## src/rtl/seg_scan_if.sv

```systemverilog
// Host-side bus of the display scan controller: register writes and display controls in,
// multiplexed digit strobes and decoder drive out.
interface seg_scan_if;
  logic       wr_en;
  logic [1:0] wr_addr;
  logic [3:0] wr_data;
  logic [3:0] dig_mask;
  logic       lz_blank;
  logic [3:0] code;
  logic       code_en;
  logic [3:0] dig_sel;
  logic       frame;

  modport master (
    output wr_en, wr_addr, wr_data, dig_mask, lz_blank,
    input  code, code_en, dig_sel, frame
  );

  modport slave (
    input  wr_en, wr_addr, wr_data, dig_mask, lz_blank,
    output code, code_en, dig_sel, frame
  );
endinterface

```

## src/rtl/seg_scan_ctrl.sv

```systemverilog
// Four-digit multiplexed 7-segment scan controller. Each digit slot lasts TICK_DIV cycles,
// the first of which drives guard (all-dark) outputs to avoid ghosting between digits.
module seg_scan_ctrl #(
  parameter int TICK_DIV = 4  // legal range 2..65535
) (
  input  logic        clk,
  input  logic        rst_n,
  seg_scan_if.slave   bus
);
  localparam int CW = (TICK_DIV > 2) ? $clog2(TICK_DIV) : 1;

  typedef enum logic {GUARD = 1'b0, SHOW = 1'b1} state_t;

  logic [3:0][3:0] regs;
  logic [CW-1:0]   cnt;
  logic [1:0]      idx;
  logic            tick;
  state_t          state, state_nxt;
  logic [3:0]      zero_up;
  logic            blank;

  logic [3:0] dig_sel_d, code_d;
  logic       code_en_d, frame_d;
  logic [3:0] dig_sel_q, code_q;
  logic       code_en_q, frame_q;

  // Digit register file
  always_ff @(posedge clk or negedge rst_n) begin
    if (!rst_n)          regs <= '0;
    else if (bus.wr_en)  regs[bus.wr_addr] <= bus.wr_data;
  end

  // Prescaler and digit index
  assign tick = (cnt == CW'(TICK_DIV - 1));

  always_ff @(posedge clk or negedge rst_n) begin
    if (!rst_n) begin
      cnt <= '0;
      idx <= '0;
    end else begin
      cnt <= tick ? '0 : cnt + CW'(1);
      if (tick) idx <= idx + 2'd1;
    end
  end

  // zero_up[i]: every register from digit i up to the top digit holds zero
  assign zero_up[3] = (regs[3] == 4'h0);
  for (genvar i = 0; i < 3; i++) begin : g_zero
    assign zero_up[i] = zero_up[i+1] & (regs[i] == 4'h0);
  end

  assign blank = bus.lz_blank & (idx != 2'd0) & zero_up[idx];

  // FSM: state register
  always_ff @(posedge clk or negedge rst_n) begin
    if (!rst_n) state <= GUARD;
    else        state <= state_nxt;
  end

  // FSM: next state
  always_comb begin
    state_nxt = state;
    if (tick)                state_nxt = GUARD;
    else if (state == GUARD) state_nxt = SHOW;
  end

  // FSM: output values to load at this edge, from pre-edge state
  always_comb begin
    dig_sel_d = '0;
    code_d    = '0;
    code_en_d = 1'b0;
    frame_d   = tick & (idx == 2'd3);
    if (state == SHOW) begin
      dig_sel_d = 4'b0001 << idx;
      code_d    = regs[idx];
      code_en_d = bus.dig_mask[idx] & ~blank;
    end
  end

  always_ff @(posedge clk or negedge rst_n) begin
    if (!rst_n) begin
      dig_sel_q <= '0;
      code_q    <= '0;
      code_en_q <= 1'b0;
      frame_q   <= 1'b0;
    end else begin
      dig_sel_q <= dig_sel_d;
      code_q    <= code_d;
      code_en_q <= code_en_d;
      frame_q   <= frame_d;
    end
  end

  assign bus.dig_sel = dig_sel_q;
  assign bus.code    = code_q;
  assign bus.code_en = code_en_q;
  assign bus.frame   = frame_q;
endmodule

```

## src/flat_wrapper.sv

```systemverilog
// flat-port wrapper written by rule: the top's interface ports become plain ports
module seg_scan_ctrl_flat 
#(
  parameter int TICK_DIV = 4                         
)
  (clk, rst_n, bus_wr_en, bus_wr_addr, bus_wr_data, bus_dig_mask, bus_lz_blank, bus_code, bus_code_en, bus_dig_sel, bus_frame);
  seg_scan_if bus_i ();
  input  logic clk;
  input  logic rst_n;
  input wire logic [$bits(bus_i.wr_en)-1:0] bus_wr_en;
  input wire logic [$bits(bus_i.wr_addr)-1:0] bus_wr_addr;
  input wire logic [$bits(bus_i.wr_data)-1:0] bus_wr_data;
  input wire logic [$bits(bus_i.dig_mask)-1:0] bus_dig_mask;
  input wire logic [$bits(bus_i.lz_blank)-1:0] bus_lz_blank;
  output wire logic [$bits(bus_i.code)-1:0] bus_code;
  output wire logic [$bits(bus_i.code_en)-1:0] bus_code_en;
  output wire logic [$bits(bus_i.dig_sel)-1:0] bus_dig_sel;
  output wire logic [$bits(bus_i.frame)-1:0] bus_frame;
  assign bus_i.wr_en = bus_wr_en;
  assign bus_i.wr_addr = bus_wr_addr;
  assign bus_i.wr_data = bus_wr_data;
  assign bus_i.dig_mask = bus_dig_mask;
  assign bus_i.lz_blank = bus_lz_blank;
  assign bus_code = bus_i.code;
  assign bus_code_en = bus_i.code_en;
  assign bus_dig_sel = bus_i.dig_sel;
  assign bus_frame = bus_i.frame;
  seg_scan_ctrl #(.TICK_DIV(TICK_DIV)) u_core (.clk(clk), .rst_n(rst_n), .bus(bus_i));
endmodule
```

## config.mk

```make
export PLATFORM = ihp-sg13g2
export DESIGN_NAME = seg_scan_ctrl_flat
export DESIGN_NICKNAME = d
export VERILOG_FILES = /design/src/rtl/seg_scan_if.sv /design/src/rtl/seg_scan_ctrl.sv /design/src/flat_wrapper.sv
export SDC_FILE = /design/constraint.sdc
export NUM_CORES = 1
export LEC_CHECK = 0
export ABC_AREA = 1
export BUFFER_PORTS_ARGS = -buffer_cell sg13g2_buf_2
export CAP_MARGIN = 20
export CORE_AREA = 20 20 91 94
export DETAILED_ROUTE_END_ITERATION = 10
export DIE_AREA = 0 0 111 114
export PLACE_DENSITY = 0.76
export SLEW_MARGIN = 40
export SYNTH_ARGS = -nofsm -noshare
export SYNTH_HDL_FRONTEND = slang
export SYNTH_SLANG_ARGS = --single-unit
```

## constraint.sdc

```tcl
create_clock -name clk -period 0.9 [get_ports clk]
set_input_delay 0.18 -clock clk [delete_from_list [all_inputs] [get_ports clk]]
set_output_delay 0.18 -clock clk [all_outputs]
set_load 0.05 [all_outputs]
```

==> results.md, run 1 <==
* Status: completed
* Max-fanout violation count at 0
* Die height at 114 microns
* Worst Setup Slack post-DPL at 109 ps
* Placed instance count at 165
* Synth top area cells: dfrbpq_1, nand2_1, o21ai_1
* Nets at 190
* GRT Residual Overflow at 0
* RSZ-0062 raised after global routing: no
* Max_cap viols at 0
* H-tree Lvls at 3
* Fillers at 269
* Avg Inst Size Synth at 17.7 sq um
* Post-Route Utilization at 58.3%
* Fin Hold WS at 205 ps
* Clock buffer depth at 2
* GRT Total Usage at 4.84%
* Total CTS buffers at 9
* Critical Path Max Stage Delay at 290 ps
* Post-Route Skew at 5.18 ps
* Mean number of vias per cell at 6.06
* Well tap count at 0
* Post-synthesis register bit count at 31
* Worst path slowest cell: dfrbpq_1
* Yosys warns at 1
* Max_slew headroom at 91.9%
* Reg clk slew, reported paths at 40 ps
* Die width at 111 microns
* Skew-Pair Late Insertion Delay at 210 ps
* Post-CTS Setup Inserts at 0
* Final setup violation count at 0
* Crit Path Max Fanout at 8
* LEAKAGE at 139 nW
* Hold Fails Final Rpt at 0
* Register Area at 1520 sq um
* Synth cell types at 19
* Initial DRC count at 60
* Largest net degree at the start of global routing at 9
* Post-route ant nets at 0
* WL final at 4060 microns
* Post-cts hold buffer count at 0
* Top-area cell type share of the netlist area at 62.7%
* Via count at 1061
* DR DRC count at 0
* Post-Syn Area at 2420 sq um
* Num Clock Sinks at 31
* CTS resizes at 0
* Total core area at 4800 sq um
* Number of global-route vias before repair at 1102
* Final Instance Area at 2800 sq um
* Fmax at 1220 MHz
* I/O pin total at 24
* Syn Inst Count at 137
* HP Class: input port to async pin
* RD Place Congestion at 0.498
* Pwr dens at 1040 nW/um^2
* Share of layout cells above drive strength 1 at 26.9%
* Final setup TNS at 0 ps
* Sequential element share of the synthesized area at 62.7%
* Total Power at 2.90 mW
* Initial Util at 50.5%
* Post-DP HPWL at 3100 microns
* CP cell instances: nand2_2, inv_2, a22oi_1, a21oi_1
* CP delay by family, top: flip-flops
* Critical path type: register to register
* Slew at the pin closest to its max-slew limit at 202 ps
* Fin. max-slew vios at 0
* Final min period at 816 ps
* Area of the multi-input gates at 771 sq um
* Peak VDD IR at 8870 uV
* Worst setup EP type: register
* WP data arrival at 900 ps
* Final std cells w/o fill at 175
* First-pass GRT wire length at 6600 microns
* Synthesized net count at 151
* FP Rows at 18
* TritonCTS clock tree: done
* Drt first pass iters at 4
* Post-DP Area at 2660 sq um
* CTS Root Cell: buf_4
* IO buf count at 23
* Worst setup margin at 83.6 ps
* Area grow syn2layout at 15.6%
* Ant diodes at 0
* Required time of the critical path at 990 ps
* DIE AREA at 12700 sq um
* WP buf/inv at 1
* Crit share post-route at 90.7%
* WL/cell at 23.2 microns
* Initial antenna violation count at 0
* Nature of the critical path startpoint: register
* Synth area leader: dfrbpq_1
Yosys cell counts, drive strengths merged:
cell type	number
nor3	3
nor2	15
nor2b	6
a21oi	4
nand2	26
xor2	1
a21o	1
nand3	5
inv	16
xnor2	1
buf	4
dfrbpq	31
a22oi	8
o21ai	16
metal layers:
metal	routed length, microns	global-route usage, %
Metal3	1990	7.86
Metal5	0	0
Metal4	130	0
Metal2	1930	12.1
cells in the final DEF (no fill, tap or decap):
| master | count |
|---|---|
| xor2_1 | 1 |
| nor2b_1 | 5 |
| a22oi_1 | 8 |
| nand2_1 | 21 |
| nand2_2 | 5 |
| nor2_2 | 4 |
| buf_1 | 7 |
| a21o_1 | 1 |
| o21ai_1 | 16 |
| inv_4 | 1 |
| nand3_1 | 5 |
| inv_1 | 14 |
| buf_2 | 25 |
| a21oi_1 | 4 |
| nor3_1 | 3 |
| nor2_1 | 11 |
| buf_4 | 9 |
| nor2b_2 | 1 |
| dfrbpq_1 | 31 |
| inv_2 | 2 |
| xnor2_1 | 1 |
power by group:
part           total [mW]  switching [mW]  internal [mW]
combinational       0.181          0.0981         0.0831
clock               0.671           0.303          0.368
sequential           2.05          0.0557           2.00
cell families after synthesis:
kind of cell | after synthesis | synth area share, %
XOR/XNOR | 2 | 1.20
AO/OA/AOI/OAI | 29 | 11.6
buffers and inverters | 20 | 5.47
flip-flops | 31 | 62.7
AND/OR/NAND/NOR | 55 | 19.0
final timing paths:
check / from / to / slack, ps / cells after the start
max: u_core.idx[1] / u_core.bus.code[3] / 80 / 4
min: rst_n / u_core.regs[15] / 210 / 1
max reg2reg: u_core.idx[1] / u_core.bus.code[3] / 80 / 4
min reg2reg: u_core.cnt[0] / u_core.cnt[0] / 280 / 1
max in group asynchronous: rst_n / u_core.regs[10] / 420 / 2
min in group clk: bus_wr_data[1] / u_core.regs[13] / 210 / 3
sequential cells by signal, indices dropped and copies added (netlist names):
signal,cells
u_core.cnt,2
u_core.bus.dig_sel,4
u_core.bus.code_en,1
u_core.state,1
u_core.regs,16
u_core.bus.frame,1
u_core.bus.code,4
u_core.idx,2
final cells by class:
cell class                      instances  share of cell area (%)
Inverter                               16                    3.43
Clock buffer                            9                    4.67
Sequential cell                        31                    54.2
Timing Repair Buffer                   32                    9.92
Multi-Input combinational cell         86                    27.5
Clock inverter                          1                   0.194
(Power assumes the default switching activity.)
==> inputs of run 2 (changes only) <==
Settings changed: REMOVE_ABC_BUFFERS from default to 1.
==> run 2 against run 1 <==
Net effect:
- sequential share of layout area grew 0.070 points
- via count is 2.4% lower
- first-iteration DRC count rose by 25%
- count of clock-buffer cells in the layout unchanged
- non-clock buffer count is the same
- sequential cell count is the same
- register-to-register slack hardly changed
- final cell count unchanged
- global-route usage grew 0.074 points
- hold slack worse by 13 ps
- critical path depth unchanged
==> results.md, run 2 (synthesis results as in run 1) <==
* Status: completed
* R2R Setup Slk at 80 ps (about the same)
* Max-fanout violation count at 0 (unchanged)
* Initial Util at 50.5% (unchanged)
* TritonCTS clock tree: done
* CP cell instances: nand2_2, inv_2, a22oi_1, a21oi_1
* Peak VDD IR at 7260 uV (-18%)
* Seq pwr share at 70.8% (about the same)
* Num Clock Sinks at 31 (unchanged)
* Post-route ant nets at 0 (unchanged)
* Cell-internal power at 2.45 mW (about the same)
* RD Place Congestion at 0.505 (+1.5%)
* Post-cts hold buffer count at 0 (unchanged)
* Initial DRC count at 75 (+25%)
* WL final at 4000 microns (-1.5%)
* Initial antenna violation count at 0 (unchanged)
* DR DRC count at 0 (unchanged)
* Worst setup EP type: register
* R2R Path Start: u_core.idx[1]
* Skew-Pair Late Insertion Delay at 210 ps (about the same)
* Total core area at 4800 sq um (unchanged)
* WL Metal3 at 1890 microns (-5.4%)
* Required time of the critical path at 980 ps (about the same)
* Nets at 190 (unchanged)
* GRT Total Usage at 4.92% (+0.074 points)
* CTS resizes at 0 (unchanged)
* Drt first pass iters at 4 (unchanged)
* Number of global-route vias before repair at 1098 (-0.36%)
* IO buf count at 23 (unchanged)
* Critical Path Max Stage Delay at 300 ps (about the same)
* Final setup TNS at 0 ps (unchanged)
* Fmax at 1210 MHz (-0.98%)
* Post-DP HPWL at 3120 microns (+0.79%)
* LEAKAGE at 142 nW (+2.2%)
* Total Power at 2.90 mW (about the same)
* Post-CTS Setup Inserts at 0 (unchanged)
* Crit share post-route at 91.6% (+0.90 points)
* Worst setup margin at 75.5 ps (-8.08 ps)
* Most common cell after layout, fill and taps aside: dfrbpq_1
* Max_slew headroom at 91.3% (-0.67 points)
* Net Sw Frac at 15.7% (+0.022 points)
* WL/cell at 22.8 microns (-1.5%)
* H-tree Lvls at 3 (unchanged)
* Crit Path Max Fanout at 8 (unchanged)
* Nature of the critical path startpoint: register
* Clock power share at 23.2% (about the same)
* Biggest register: u_core.regs
* Critical path type: register to register
* Final setup violation count at 0 (unchanged)
* Commonest cells after routing, fill and taps aside: dfrbpq_1, buf_2, nand2_1
* Post-Route Utilization at 58.2% (-0.075 points)
* Area grow syn2layout at 15.4%
* WP data arrival at 910 ps (about the same)
* Ant diodes at 0 (unchanged)
* RSZ-0062 raised after global routing: no
* GRT Residual Overflow at 0 (unchanged)
* Worst reg2reg path depth at 4 (unchanged)
* Fin. max-slew vios at 0 (unchanged)
* Share of layout cells above drive strength 1 at 25.7% (-1.1 points)
* Pwr dens at 1040 nW/um^2 (+0.11%)
* Die width at 111 microns (unchanged)
* Slew at the pin closest to its max-slew limit at 219 ps (+16.9 ps)
* Mean number of vias per cell at 5.92 (-2.4%)
* Well tap count at 0 (unchanged)
* HP Class: input port to async pin
* Worst Setup Slack post-DPL at 92.1 ps (-16.5 ps)
* FP Rows at 18 (unchanged)
* Largest net degree at the start of global routing at 9 (unchanged)
* Reg-to-reg endpoint: u_core.bus.code[3]
* Part of the power in combinational logic at 6.0% (-0.2 points)
* Post-Route Skew at 3.36 ps (-1.82 ps)
* Clock buffer depth at 2 (unchanged)
* Area of the multi-input gates at 771 sq um (unchanged)
* CTS Root Cell: buf_4
* Metal4 WL at 63 microns (-52%)
* I/O pin total at 24 (unchanged)
* Reg clk slew, reported paths at 40 ps (about the same)
* Final min period at 824 ps (+8.08 ps)
* Total CTS buffers at 9 (unchanged)
* Hold Fails Final Rpt at 0 (unchanged)
* DIE AREA at 12700 sq um (unchanged)
* Worst path slowest cell: dfrbpq_1
* Via count at 1036 (-2.4%)
* Die height at 114 microns (unchanged)
* Number of flip-flops in the largest register at 16 (unchanged)
* Sw Pwr at 457 uW (+0.12%)
* Fillers at 251 (-6.7%)
* Register Area at 1520 sq um (unchanged)
* Max_cap viols at 0 (unchanged)
* WL Metal2 at 2050 microns (+5.8%)
* First-pass GRT wire length at 6630 microns (+0.44%)
==> run 2: per-layer routing <==
layer | GRT usage [%] | share of wire, % | up-vias
Metal5 | 0 | 0 | -
Metal4 | 0 | 1.6 | 0
Metal3 | 7.69 | 47 | 13
Metal2 | 12.7 | 51 | 475
Metal1 | - | - | 548
==> run 2: worst max path at each step <==
stage | start | end | slack, ps
final | u_core.idx[1] | u_core.bus.code[3] | 80
after global routing | u_core.idx[1] | u_core.bus.code_en | 0.3
after CTS | u_core.idx[1] | u_core.bus.code[3] | 70
after detailed placement | u_core.idx[1] | u_core.bus.code[3] | 90
after global placement | u_core.idx[0] | u_core.bus.code_en | 130
after floorplan | u_core.idx[0] | u_core.bus.code_en | 190
==> run 2: critical path: cells and delay by family, from the launching register on <==
| kind | cells | cell delay [ps] |
|---|---|---|
| simple gates | 1 | 160 |
| buf+inv | 1 | 90 |
| flops | 1 | 300 |
| compound gates | 2 | 150 |
==> run 2: per-stage QoR <==
step,instance area [sq um],hold slack (ps),std cells
floorplan,2390,258,133
global placement,2660,267,165
detailed placement,2660,269,165
CTS,2800,187,175
global route,2800,178,175
finish,2800,193,175
==> run 2: cell type report <==
cell class,count,area share [%]
clock buffer,9,4.67
multi-input combinational,86,27.6
inverter,16,3.44
timing repair buffer,32,9.80
clock inverter,1,0.195
sequential,31,54.3
==> run 2: power by group through the flow <==
stage / clock, mW / combinational, mW / sequential (mW)
after CTS: 0.692 / 0.175 / 2.05
after detailed placement: 0 / 0.174 / 2.07
after floorplan: 0 / 0.110 / 2.05
after global routing: 0.749 / 0.198 / 2.06
after global placement: 0 / 0.167 / 2.07
final: 0.674 / 0.174 / 2.06
